### config.mk
export PLATFORM = ihp-sg13g2
export DESIGN_NAME = dram_master_flat
export DESIGN_NICKNAME = d
export VERILOG_FILES = /design/src/rtl/dram_master_if.sv /design/src/rtl/dram_master.sv /design/src/flat_wrapper.sv
export SDC_FILE = /design/constraint.sdc
export NUM_CORES = 1
export LEC_CHECK = 0
export BUFFER_PORTS_ARGS = -buffer_cell sg13g2_buf_2
export CAP_MARGIN = 15
export CORE_MARGIN = 17
export CORE_UTILIZATION = 55
export CTS_CLUSTER_DIAMETER = 30
export DETAILED_ROUTE_END_ITERATION = 10
export PLACE_DENSITY = 0.86
export SLEW_MARGIN = 25
export SYNTH_ARGS = -nofsm -noshare
export SYNTH_HDL_FRONTEND = slang
export SYNTH_SLANG_ARGS = --single-unit
export TNS_END_PERCENT = 10
### constraint.sdc
create_clock -name clock -period 3.4 [get_ports clock]
set_clock_uncertainty 0.1 [all_clocks]
set_input_delay 0.68 -clock clock [delete_from_list [all_inputs] [get_ports clock]]
set_output_delay 0.68 -clock clock [all_outputs]
set_load 0.01 [all_outputs]
### src/rtl/dram_master_if.sv
// dram_master_if: configuration handshake, register bus and job status of dram_master.
interface dram_master_if;
    logic        cfg_valid;
    logic        cfg_ready;
    logic [31:0] cfg_data;
    logic        ChipSelect;
    logic        Read;
    logic        Write;
    logic [3:0]  Address;
    logic [31:0] WriteData;
    logic [31:0] ReadData;
    logic        busy;
    logic        job_done;
    logic        job_error;
    logic [31:0] job_status;
    modport master (
        input  cfg_valid, cfg_data, ReadData,
        output cfg_ready, ChipSelect, Read, Write, Address, WriteData,
        output busy, job_done, job_error, job_status
    );
    modport slave (
        output cfg_valid, cfg_data, ReadData,
        input  cfg_ready, ChipSelect, Read, Write, Address, WriteData,
        input  busy, job_done, job_error, job_status
    );
endinterface

### src/rtl/dram_master.sv
// dram_master: collects nine config words, writes them to a register slave, then polls register 0 until done or timeout.
module dram_master #(
    parameter int unsigned POLL_INTERVAL = 4,
    parameter int unsigned TIMEOUT       = 65535
) (
    input logic           clock,
    input logic           reset,
    dram_master_if.master bus
);
    typedef enum logic [2:0] {COLLECT, WRITE, WAIT, POLL, FINISH} state_e;

    state_e      state_q;
    logic [3:0]  cnt_q;
    logic [3:0]  idx_q;
    logic [31:0] words_q [0:8];
    logic [7:0]  wait_q;
    logic [15:0] tmo_q;
    logic        ready_q;
    logic        cs_q;
    logic        rd_q;
    logic        wr_q;
    logic [3:0]  addr_q;
    logic [31:0] wdata_q;
    logic        busy_q;
    logic        done_q;
    logic        err_q;
    logic [31:0] status_q;

    logic        hs;
    logic [3:0]  idx_d;
    logic [31:0] wdata_d;
    logic [15:0] tmo_d;
    logic        tmo_hit;

    assign hs = bus.cfg_valid & ready_q;

    // Address 0 goes last and carries the start bit with the done bit cleared.
    always_comb begin
        idx_d   = (idx_q == 4'd8) ? 4'd0 : idx_q + 4'd1;
        wdata_d = (idx_d == 4'd0) ? {1'b0, words_q[0][30:1], 1'b1} : words_q[idx_d];
        tmo_d   = (tmo_q == 16'hFFFF) ? tmo_q : tmo_q + 16'd1;
        tmo_hit = {16'd0, tmo_d} >= TIMEOUT;
    end

    always_ff @(posedge clock) begin
        if (hs)
            words_q[cnt_q] <= bus.cfg_data;
    end

    always_ff @(posedge clock or posedge reset) begin
        if (reset) begin
            state_q  <= COLLECT;
            cnt_q    <= 4'd0;
            idx_q    <= 4'd0;
            wait_q   <= 8'd0;
            tmo_q    <= 16'd0;
            ready_q  <= 1'b0;
            cs_q     <= 1'b0;
            rd_q     <= 1'b0;
            wr_q     <= 1'b0;
            addr_q   <= 4'd0;
            wdata_q  <= 32'd0;
            busy_q   <= 1'b0;
            done_q   <= 1'b0;
            err_q    <= 1'b0;
            status_q <= 32'd0;
        end else begin
            done_q <= 1'b0;
            err_q  <= 1'b0;
            case (state_q)
                COLLECT: begin
                    ready_q <= !(hs && cnt_q == 4'd8);
                    if (hs) begin
                        cnt_q <= (cnt_q == 4'd8) ? 4'd0 : cnt_q + 4'd1;
                        if (cnt_q == 4'd8) begin
                            state_q <= WRITE;
                            busy_q  <= 1'b1;
                            idx_q   <= 4'd1;
                            cs_q    <= 1'b1;
                            wr_q    <= 1'b1;
                            addr_q  <= 4'd1;
                            wdata_q <= words_q[1];
                        end
                    end
                end
                WRITE: begin
                    if (idx_q == 4'd0) begin
                        state_q <= WAIT;
                        wait_q  <= 8'd0;
                        tmo_q   <= 16'd0;
                        cs_q    <= 1'b0;
                        wr_q    <= 1'b0;
                        addr_q  <= 4'd0;
                        wdata_q <= 32'd0;
                    end else begin
                        idx_q   <= idx_d;
                        addr_q  <= idx_d;
                        wdata_q <= wdata_d;
                    end
                end
                WAIT: begin
                    tmo_q <= tmo_d;
                    if (tmo_hit) begin
                        state_q <= COLLECT;
                        err_q   <= 1'b1;
                        busy_q  <= 1'b0;
                        ready_q <= 1'b1;
                    end else if (wait_q == 8'(POLL_INTERVAL - 1)) begin
                        state_q <= POLL;
                        cs_q    <= 1'b1;
                        rd_q    <= 1'b1;
                    end else begin
                        wait_q <= wait_q + 8'd1;
                    end
                end
                POLL: begin
                    tmo_q  <= tmo_d;
                    wait_q <= 8'd0;
                    cs_q   <= 1'b0;
                    rd_q   <= 1'b0;
                    // done takes priority over a timeout expiring on the same poll
                    if (bus.ReadData[31]) begin
                        state_q  <= FINISH;
                        status_q <= bus.ReadData;
                        done_q   <= 1'b1;
                        busy_q   <= 1'b0;
                    end else if (tmo_hit) begin
                        state_q <= COLLECT;
                        err_q   <= 1'b1;
                        busy_q  <= 1'b0;
                        ready_q <= 1'b1;
                    end else begin
                        state_q <= WAIT;
                    end
                end
                FINISH: begin
                    state_q <= COLLECT;
                    cnt_q   <= 4'd0;
                    ready_q <= 1'b1;
                end
                default: state_q <= COLLECT;
            endcase
        end
    end

    assign bus.cfg_ready  = ready_q;
    assign bus.ChipSelect = cs_q;
    assign bus.Read       = rd_q;
    assign bus.Write      = wr_q;
    assign bus.Address    = addr_q;
    assign bus.WriteData  = wdata_q;
    assign bus.busy       = busy_q;
    assign bus.job_done   = done_q;
    assign bus.job_error  = err_q;
    assign bus.job_status = status_q;
endmodule

### src/flat_wrapper.sv
// flat-port wrapper written by rule: the top's interface ports become plain ports
module dram_master_flat 
#(
    parameter int unsigned POLL_INTERVAL = 4,
    parameter int unsigned TIMEOUT       = 65535
)
  (clock, reset, bus_cfg_valid, bus_cfg_data, bus_ReadData, bus_cfg_ready, bus_ChipSelect, bus_Read, bus_Write, bus_Address, bus_WriteData, bus_busy, bus_job_done, bus_job_error, bus_job_status);
  dram_master_if bus_i ();
  input logic clock;
  input logic reset;
  input wire logic [$bits(bus_i.cfg_valid)-1:0] bus_cfg_valid;
  input wire logic [$bits(bus_i.cfg_data)-1:0] bus_cfg_data;
  input wire logic [$bits(bus_i.ReadData)-1:0] bus_ReadData;
  output wire logic [$bits(bus_i.cfg_ready)-1:0] bus_cfg_ready;
  output wire logic [$bits(bus_i.ChipSelect)-1:0] bus_ChipSelect;
  output wire logic [$bits(bus_i.Read)-1:0] bus_Read;
  output wire logic [$bits(bus_i.Write)-1:0] bus_Write;
  output wire logic [$bits(bus_i.Address)-1:0] bus_Address;
  output wire logic [$bits(bus_i.WriteData)-1:0] bus_WriteData;
  output wire logic [$bits(bus_i.busy)-1:0] bus_busy;
  output wire logic [$bits(bus_i.job_done)-1:0] bus_job_done;
  output wire logic [$bits(bus_i.job_error)-1:0] bus_job_error;
  output wire logic [$bits(bus_i.job_status)-1:0] bus_job_status;
  assign bus_i.cfg_valid = bus_cfg_valid;
  assign bus_i.cfg_data = bus_cfg_data;
  assign bus_i.ReadData = bus_ReadData;
  assign bus_cfg_ready = bus_i.cfg_ready;
  assign bus_ChipSelect = bus_i.ChipSelect;
  assign bus_Read = bus_i.Read;
  assign bus_Write = bus_i.Write;
  assign bus_Address = bus_i.Address;
  assign bus_WriteData = bus_i.WriteData;
  assign bus_busy = bus_i.busy;
  assign bus_job_done = bus_i.job_done;
  assign bus_job_error = bus_i.job_error;
  assign bus_job_status = bus_i.job_status;
  dram_master #(.POLL_INTERVAL(POLL_INTERVAL), .TIMEOUT(TIMEOUT)) u_core (.clock(clock), .reset(reset), .bus(bus_i));
endmodule
==> results.py, run 1 <==
metrics = {
    "worst_setup_path": {
        "required_ns": 3.60,
        "start_kind": "flop",
        "endpoint_kind": "flop",
        "path_common_cell": "buf_1",
        "cp_top_family": "buffers and inverters",
        "slowest_delay_ns": 0.78,
        "cp_num_buf_inv": 4,
        "cp_slowest_cell": "nor4_1",
        "cp_cell_sequence": "buf_1 > buf_1 > a21oi_1 > nor4_1 > buf_2 > buf_1 > a22oi_1 > nand2_1",
        "crit_fanout": 8,
        "worstPathArrival_ns": 2.74,
        "r2r_slack_ns": 0.86,
        "path_class": "flop to flop",
    },
    "clocking": {
        "clock_latency_ns": 0.42,
        "hold_buffers": 0,
        "cts_buffers": 125,
        "cts_tree": "built",
        "clockBufferDepth": 3,
        "cts_sinks": 428,
        "htree_levels": 4,
        "root_buffer": "buf_8",
        "cts_resized": 0,
        "cts_setup_buffers": 0,
        "clk_pin_slew_ns": 0.02,
    },
    "layout": {
        "drive_gt1_share_pct": 16.7,
        "ff_latch_area_mm2": 0.0210,
        "multi_input_area_mm2": 0.0133,
        "fillerInstances": 2321,
        "finalNonFillerCells": 2156,
        "area_growth_pct": 27.6,
        "final_area_mm2": 0.0462,
        "most-common-layout-cells": "dfrbpq_1, mux2_1, tiehi",
        "antenna_cells": 0,
        "nets": 2137,
        "final_common_cell": "dfrbpq_1",
    },
    "logic_synthesis": {
        "synth.avg_cell_area_um2": 24.5,
        "yosysWarningCount": 1,
        "ys_types": 35,
        "synthCells": 1479,
        "ys_ff_latch": 428,
        "yosysTopAreaCellShare_pct": 57.9,
        "synthTopCellsByArea": "dfrbpq_1, mux2_1, mux4_1",
        "synthesis.area_mm2": 0.0362,
        "synth_largest_area_cell": "dfrbpq_1",
        "synth_seq_area_share_pct": 57.9,
    },
    "pwr": {
        "power_mw": 24.0,
        "p_leak_nw": 1630,
        "powerDensity_mw_per_mm2": 519,
        "irDropWorstVdd_mv": 5.39,
    },
    "global_route": {
        "grt.total_usage_pct": 11.6,
        "grt_max_degree": 17,
        "grt_overflow": 0,
        "grt_pass1_vias": 14400,
        "antenna_found_initial": 0,
        "grt_pass1_wl_mm": 114,
    },
    "hold_path": {
        "hold_class": "flop to flop",
    },
    "placed_design": {
        "place_congestion": 0.489,
        "dp_hpwl_mm": 49.8,
        "port_buffers": 141,
        "dp_cells": 1943,
        "placed_cell_area_mm2": 0.0393,
    },
    "floorplanning": {
        "rows": 67,
        "io-pin-count": 142,
        "coreArea_mm2": 0.0648,
        "tapCellCount": 0,
        "dieArea_mm2": 0.0844,
        "initial_utilization_pct": 55.9,
        "die_h_um": 291,
        "die_width_um": 291,
    },
    "sta": {
        "fin_setup_tns_ns": 0,
        "drv_fanout": 1,
        "hold_slack_ns": 0.196,
        "max_freq_mhz": 393,
        "rsz0062_at_grt": "no",
        "timing.final.crit_share_pct": 74.8,
        "setup_violations": 0,
        "finalHoldViolations": 0,
        "fin_crit_ns": 2.54,
        "relSlewSlack_pct": 54.3,
        "worstMarginPinSlew_ns": 1.15,
        "slew_violations": 0,
    },
    "status": {
        "violations": "max-fanout violations",
        "status": "finished with violations",
    },
    "run": {
        "maxCapViolCount": 0,
    },
    "drt": {
        "firstDrtPassIters": 5,
        "drcViolationCount": 0,
        "viasPerCell": 6.48,
        "wirelength_mm": 75.9,
        "antenna_left": 0,
        "drtIter0Drc": 1001,
        "wire_per_inst_um": 35.2,
        "num_vias": 14000,
    },
}
-- cells in the mapped netlist --
| cell type | count |
|---|---|
| dfrbpq_1 | 428 |
| mux2_1 | 396 |
| buf_2 | 71 |
| o21ai_1 | 70 |
| a22oi_1 | 62 |
| mux4_1 | 62 |
| buf_1 | 59 |
| nor2_1 | 52 |
| nand2_1 | 39 |
| a21oi_1 | 34 |
| buf_4 | 31 |
| or2_1 | 27 |
| inv_1 | 23 |
| nand3_1 | 23 |
| nor3_1 | 13 |
| buf_8 | 12 |
| a21o_1 | 11 |
| nand4_1 | 11 |
| nor2b_1 | 8 |
| and2_1 | 6 |
| nand2b_1 | 6 |
| nand3b_1 | 5 |
| nor4_1 | 5 |
| a21oi_2 | 4 |
| nor2b_2 | 3 |
| xnor2_1 | 3 |
| a221oi_1 | 2 |
| and3_2 | 2 |
| and4_1 | 2 |
| inv_2 | 2 |
| nor3_2 | 2 |
| nor4_2 | 2 |
| or3_1 | 1 |
| or4_1 | 1 |
| tiehi | 1 |
-- worst register-to-register path: stages (launching register included) --
cell and delay, ns:
dfrbpq_1 0.23, buf_1 0.22, buf_1 0.23, a21oi_1 0.12, nor4_1 0.78, buf_2 0.36
buf_1 0.20, a22oi_1 0.13, nand2_1 0.06
-- kinds of logic (layout without fill, tap and decap cells) --
logic type | Yosys count | count (layout) | share of synthesized area [%]
multiplexers | 458 | 458 | 26.4
buffers and inverters | 198 | 558 | 5.37
flip-flops | 428 | 428 | 57.9
AO/OA/AOI/OAI | 183 | 183 | 5.09
XOR/XNOR | 3 | 3 | 0.120
other | 1 | 318 | 0.0200
AND/OR/NAND/NOR | 208 | 208 | 5.10
-- layer usage --
metal   up-vias  global-route usage (%)  routed length [um]
Metal3      581                    16.8               31000
Metal4        7                   0.314                3780
Metal2     6680                    30.8               41000
Metal1     6706                       -                   -
Metal5        -                       0                  23
-- cell type report --
type                            instances  area share (%)
Clock buffer                          154            14.0
Clock inverter                         59           0.931
Inverter                               25           0.302
Multi-Input combinational cell        852            28.7
Sequential cell                       428            45.4
Tie cell                              318            4.99
Timing Repair Buffer                  320            5.67
-- flip-flops by register name, summed over array words and instances, names as in the netlist, 3 cells and up --
signal and cells:
u_core.bus.WriteData 32, u_core.cnt_q 4, u_core.bus.job_status 32, u_core.wait_q 8, u_core.bus.Address 4, u_core.words_q 318
u_core.idx_q 4, u_core.tmo_q 16, u_core.state_q 3
-- through the flow --
stage          util [%]  worst slack (ns)
2_1_floorplan         -             0.524
3_3_place_gp       60.7             0.785
3_5_place_dp       60.7             0.681
4_1_cts            71.3             0.913
5_1_grt            71.3             0.731
6_report           71.3             0.856
-- worst paths after layout --
kind | startpoint | end | cells after the start
worst min register to register | u_core.bus.Read | u_core.bus.Read | 2
worst max register to register | u_core.idx_q[2] | u_core.bus.WriteData[29] | 8
min in group asynchronous | reset | u_core.bus.job_status[28] | 2
max in group asynchronous | reset | u_core.bus.WriteData[16] | 5
worst max-delay path | u_core.idx_q[2] | u_core.bus.WriteData[29] | 8
worst min-delay path | u_core.bus.Read | u_core.bus.Read | 2
-- where the power goes --
part | total, mW | internal (mW) | switching [mW]
registers | 10.6 | 9.71 | 0.930
clock network | 8.38 | 6.13 | 2.25
logic | 4.98 | 2.85 | 2.13
Power figures use the tool's default switching activity.
==> run 2: changes to the inputs <==
--- a/config.mk
+++ b/config.mk
@@ -8,10 +8,10 @@
 export BUFFER_PORTS_ARGS = -buffer_cell sg13g2_buf_2
 export CAP_MARGIN = 15
 export CORE_MARGIN = 17
-export CORE_UTILIZATION = 55
+export CORE_UTILIZATION = 54
 export CTS_CLUSTER_DIAMETER = 30
 export DETAILED_ROUTE_END_ITERATION = 10
-export PLACE_DENSITY = 0.86
+export PLACE_DENSITY = 0.88
 export SLEW_MARGIN = 25
 export SYNTH_ARGS = -nofsm -noshare
 export SYNTH_HDL_FRONTEND = slang
==> constraint.sdc (replaced) <==
create_clock -name clock -period 2.1 [get_ports clock]
set_clock_uncertainty 0.1 [all_clocks]
set_input_delay 0.42 -clock clock [delete_from_list [all_inputs] [get_ports clock]]
set_output_delay 0.42 -clock clock [all_outputs]
set_load 0.01 [all_outputs]
==> results.py, run 2 (synthesis results as in run 1) <==
metrics = {
    "status": {
        "status": "finished with violations",
        "violations": "max-fanout violations",
    },
    "global_route": {
        "antenna_found_initial": 0,
        "grt.total_usage_pct": 11.5,
        "grt_overflow": 0,
        "grt_pass1_wl_mm": 115,
        "grt_max_degree": 17,
        "grt_pass1_vias": 14700,
    },
    "sta": {
        "relSlewSlack_pct": 78.8,
        "worstMarginPinSlew_ns": 0.531,
        "setup_violations": 0,
        "rsz0062_at_grt": "no",
        "finalHoldViolations": 0,
        "drv_fanout": 1,
        "hold_slack_ns": 0.0908,
        "fin_setup_tns_ns": 0,
        "fin_crit_ns": 2.04,
        "slew_violations": 0,
        "max_freq_mhz": 489,
        "setup_slack_ns": 0.0560,
        "timing.final.crit_share_pct": 97.3,
    },
    "pwr": {
        "irDropWorstVdd_mv": 10.9,
        "powerDensity_mw_per_mm2": 840,
        "p_leak_nw": 1660,
        "power_mw": 39.1,
    },
    "clocking": {
        "cts_tree": "built",
        "cts_setup_buffers": 0,
        "clock_latency_ns": 0.42,
        "htree_levels": 4,
        "clockBufferDepth": 3,
        "clk_pin_slew_ns": 0.02,
        "root_buffer": "buf_8",
        "cts_buffers": 127,
        "cts_sinks": 428,
    },
    "layout": {
        "final_core_util_pct": 71.2,
        "final_area_mm2": 0.0466,
        "largest_register": "u_core.words_q",
        "nets": 2156,
        "final_common_cell": "dfrbpq_1",
        "most-common-layout-cells": "dfrbpq_1, mux2_1, tiehi",
        "antenna_cells": 0,
        "area_growth_pct": 28.7,
        "largest_register_ffs": 318,
        "finalNonFillerCells": 2179,
        "drive_gt1_share_pct": 18.4,
    },
    "floorplanning": {
        "rows": 67,
        "die_width_um": 293,
        "initial_utilization_pct": 55.4,
        "coreArea_mm2": 0.0654,
        "tapCellCount": 0,
        "io-pin-count": 142,
        "die_h_um": 293,
        "dieArea_mm2": 0.0858,
    },
    "drt": {
        "drcViolationCount": 0,
        "num_vias": 14000,
        "routedLengthmetal2_mm": 41.0,
        "viasPerCell": 6.44,
        "wirelength_mm": 75.8,
        "drtIter0Drc": 785,
        "antenna_left": 0,
        "top_layer": "Metal5",
        "wl_metal3_mm": 31.3,
        "firstDrtPassIters": 5,
        "wire_per_inst_um": 34.8,
        "dr_wl_metal4_mm": 3.47,
    },
    "worst_setup_path": {
        "path_class": "flop to flop",
        "slowest_delay_ns": 0.29,
        "endpoint_kind": "flop",
        "cp_cell_sequence": "buf_2 > or2_1 > a21oi_1 > nor4_1 > buf_2 > buf_1 > a22oi_1 > o21ai_1",
        "required_ns": 2.26,
        "path_common_cell": "buf_2",
        "cp_slowest_cell": "dfrbpq_1",
        "worstPathArrival_ns": 2.20,
        "start_kind": "flop",
        "crit_fanout": 8,
    },
    "placed_design": {
        "place_congestion": 0.491,
        "dp_hpwl_mm": 48.6,
        "dp_cells": 1960,
        "post-place-ws_ns": 0.162,
        "port_buffers": 141,
        "placed_cell_area_mm2": 0.0396,
    },
    "run": {
        "maxCapViolCount": 0,
    },
    "hold_path": {
        "hold_class": "primary input to flop",
    },
}
## run 2: final timing paths
| check | startpoint | end | slack [ns] | depth (start not counted) |
|---|---|---|---|---|
| hold / removal | bus_ReadData[21] | u_core.bus.job_status[21] | 0.09 | 2 |
| setup / recovery | u_core.idx_q[2] | u_core.bus.WriteData[18] | 0.06 | 8 |
| min in group asynchronous | reset | u_core.bus.job_status[14] | 0.29 | 3 |
| max in group asynchronous | reset | u_core.cnt_q[1] | 1.15 | 5 |
| hold reg to reg | u_core.bus.Write | u_core.bus.Write | 0.19 | 2 |
| setup reg to reg | u_core.idx_q[2] | u_core.bus.WriteData[18] | 0.06 | 8 |
## run 2: where the power goes
group / internal, mW / total (mW) / switching [mW]
clock: 9.98 / 13.7 / 3.75
combinational: 4.71 / 8.16 / 3.46
sequential: 15.7 / 17.2 / 1.51
## run 2: final cells by class
| type | count | area [um2] |
|---|---|---|
| Inverter | 25 | 142 |
| Multi-Input combinational cell | 852 | 13300 |
| Tie cell | 318 | 2310 |
| Clock buffer | 151 | 6480 |
| Timing Repair Buffer | 337 | 2900 |
| Sequential cell | 428 | 21000 |
| Fill cell | 2343 | 18800 |
| Clock inverter | 68 | 508 |
## run 2: repair_timing
action | CTS | global route
hold buffers | 0 | 0
endpoints found under the setup margin | 0 | 2
gates resized for setup | 0 | 1
## run 2: layer usage
layer,GRT usage (%),vias to the layer above
Metal1,-,6723
Metal2,29.4,6816
Metal3,17.0,487
Metal4,0.711,4
Metal5,0,-
## run 2: worst max-delay path, delay by kind of cell, from the launching register on
kind | cells | cell delay, ns
AOI/OAI and AO/OA | 3 | 0.40
and+or+nand+nor | 2 | 0.42
buffers and inverters | 3 | 0.67
DFF | 1 | 0.29
==> run 3: changes to the inputs <==
--- a/config.mk
+++ b/config.mk
@@ -7,11 +7,13 @@
 export LEC_CHECK = 0
 export BUFFER_PORTS_ARGS = -buffer_cell sg13g2_buf_2
 export CAP_MARGIN = 15
-export CORE_MARGIN = 17
-export CORE_UTILIZATION = 54
+export CELL_PAD_IN_SITES_DETAIL_PLACEMENT = 2
+export CELL_PAD_IN_SITES_GLOBAL_PLACEMENT = 2
+export CORE_MARGIN = 30
+export CORE_UTILIZATION = 41
 export CTS_CLUSTER_DIAMETER = 30
 export DETAILED_ROUTE_END_ITERATION = 10
-export PLACE_DENSITY = 0.88
+export PLACE_DENSITY = 0.89
 export SLEW_MARGIN = 25
 export SYNTH_ARGS = -nofsm -noshare
 export SYNTH_HDL_FRONTEND = slang
==> results.py, run 3 (synthesis results as in run 1) <==
metrics = {
    "global_route": {
        "grt_pass1_vias": 16200,
        "grt_max_degree": 17,
        "antenna_found_initial": 0,
        "grt_overflow": 0,
        "grt.total_usage_pct": 10.4,
        "grt_pass1_wl_mm": 147,
    },
    "sta": {
        "relSlewSlack_pct": 81.3,
        "worstMarginPinSlew_ns": 0.469,
        "finalHoldViolations": 0,
        "fin_setup_tns_ns": 0,
        "slew_violations": 0,
        "fin_crit_ns": 1.98,
        "drv_fanout": 1,
        "setup_violations": 0,
        "rsz0062_at_grt": "no",
        "max_freq_mhz": 506,
        "timing.final.crit_share_pct": 94.1,
    },
    "floorplanning": {
        "initial_utilization_pct": 41.4,
        "rows": 78,
        "io-pin-count": 142,
        "tapCellCount": 0,
        "dieArea_mm2": 0.128,
        "die_width_um": 357,
        "coreArea_mm2": 0.0875,
        "die_h_um": 357,
    },
    "placed_design": {
        "dp_hpwl_mm": 60.0,
        "port_buffers": 141,
        "placed_cell_area_mm2": 0.0397,
        "place_congestion": 0.553,
    },
    "clocking": {
        "htree_levels": 5,
        "clockBufferDepth": 4,
        "clk_pin_slew_ns": 0.02,
        "cts_buffers": 170,
        "cts_resized": 0,
        "hold_buffers": 0,
        "cts_sinks": 428,
        "root_buffer": "buf_16",
        "clock_latency_ns": 0.39,
        "cts_tree": "built",
        "cts_setup_buffers": 0,
    },
    "worst_setup_path": {
        "r2r_slack_ns": 0.12,
        "cp_slowest_cell": "nor4_1",
        "reg2reg_to": "u_core.bus.WriteData[17]",
        "endpoint_kind": "flop",
        "path_common_cell": "buf_1",
        "ff2ff_path_depth": 7,
        "crit_fanout": 7,
        "start_kind": "flop",
        "slowest_delay_ns": 0.38,
        "worstPathArrival_ns": 2.09,
        "r2r-start": "u_core.idx_q[2]",
        "required_ns": 2.22,
        "path_class": "flop to flop",
        "cp_cell_sequence": "buf_1 > a21oi_1 > nor4_1 > buf_8 > buf_1 > a22oi_1 > o21ai_1",
    },
    "layout": {
        "final_core_util_pct": 55.4,
        "largest_register": "u_core.words_q",
        "area_growth_pct": 33.9,
        "antenna_cells": 0,
        "final_common_cell": "dfrbpq_1",
        "nets": 2208,
        "largest_register_ffs": 318,
        "drive_gt1_share_pct": 19.8,
        "final_area_mm2": 0.0485,
        "most-common-layout-cells": "dfrbpq_1, mux2_1, tiehi",
    },
    "drt": {
        "top_layer": "Metal5",
        "dr_wl_metal4_mm": 2.35,
        "antenna_left": 0,
        "viasPerCell": 6.64,
        "drtIter0Drc": 908,
        "wirelength_mm": 103,
        "wire_per_inst_um": 46.4,
        "drcViolationCount": 0,
        "firstDrtPassIters": 4,
        "num_vias": 14800,
        "wl_metal3_mm": 41.3,
        "routedLengthmetal2_mm": 59.5,
    },
    "run": {
        "maxCapViolCount": 0,
    },
    "status": {
        "status": "finished with violations",
        "violations": "max-fanout violations",
    },
    "hold_path": {
        "whs_path_depth": 2,
        "hold_end": "u_core.bus.job_status[17]",
        "hold_class": "primary input to flop",
        "worstHoldStart": "bus_ReadData[17]",
    },
    "pwr": {
        "p_leak_nw": 2870,
        "powerDensity_mw_per_mm2": 899,
        "irDropWorstVdd_mv": 33.8,
    },
}
==> run 3: changes by cell type in the layout (fill, tap and decap cells not counted), sizes merged <==
cell	before	now
buf	488	534
==> run 3: area by class of cell <==
type                    instances  area [um2]
flip-flops and latches        428       21000
fillers                      4646       39000
tie cells                     318        2310
multi-input cells             852       13300
repair buffers                346        3040
clock inverters                68         441
inverters                      25         142
clock buffers                 188        8290
==> run 3: where the power goes <==
group	switching, mW	internal, mW
Clock	4.56	12.7
Combinational	4.09	4.76
Sequential	1.68	15.7
==> run 3: worst max-delay path by stage <==
stage / from / endpoint / cells after the start
2_1_floorplan: reset / u_core.bus.Address[0] / 1
3_3_place_gp: bus_cfg_valid / u_core.bus.WriteData[11] / 9
3_5_place_dp: bus_cfg_valid / u_core.bus.WriteData[22] / 9
4_1_cts: u_core.state_q[1] / u_core.bus.WriteData[6] / 8
5_1_grt: u_core.state_q[1] / u_core.bus.WriteData[27] / 8
6_report: u_core.idx_q[2] / u_core.bus.WriteData[17] / 7
==> run 3: per-stage QoR <==
stage          instances  power (mW)  hold slack, ns  worst slack (ns)
3_3_place_gp        1969        24.9           0.181             0.299
3_5_place_dp        1969        25.4           0.188             0.237
6_report            2225        43.6           0.125             0.125
4_1_cts             2225        43.5          0.0503            0.0603
2_1_floorplan       1796        22.9           0.169             0.409
5_1_grt             2225        44.7          0.0300            0.0107
==> run 3: layer usage <==
metal,global-route usage [%],vias to the layer above
Metal1,-,6832
Metal2,27.6,7623
Metal3,14.9,310
Metal4,0.231,2
Metal5,0,-
==> run 3: critical path: cells and delay by family, from the launching register on <==
kind,cells,cell delay (ns)
AOI/OAI and AO/OA,3,0.41
buffers and inverters,3,0.61
DFF,1,0.29
and+or+nand+nor,1,0.38
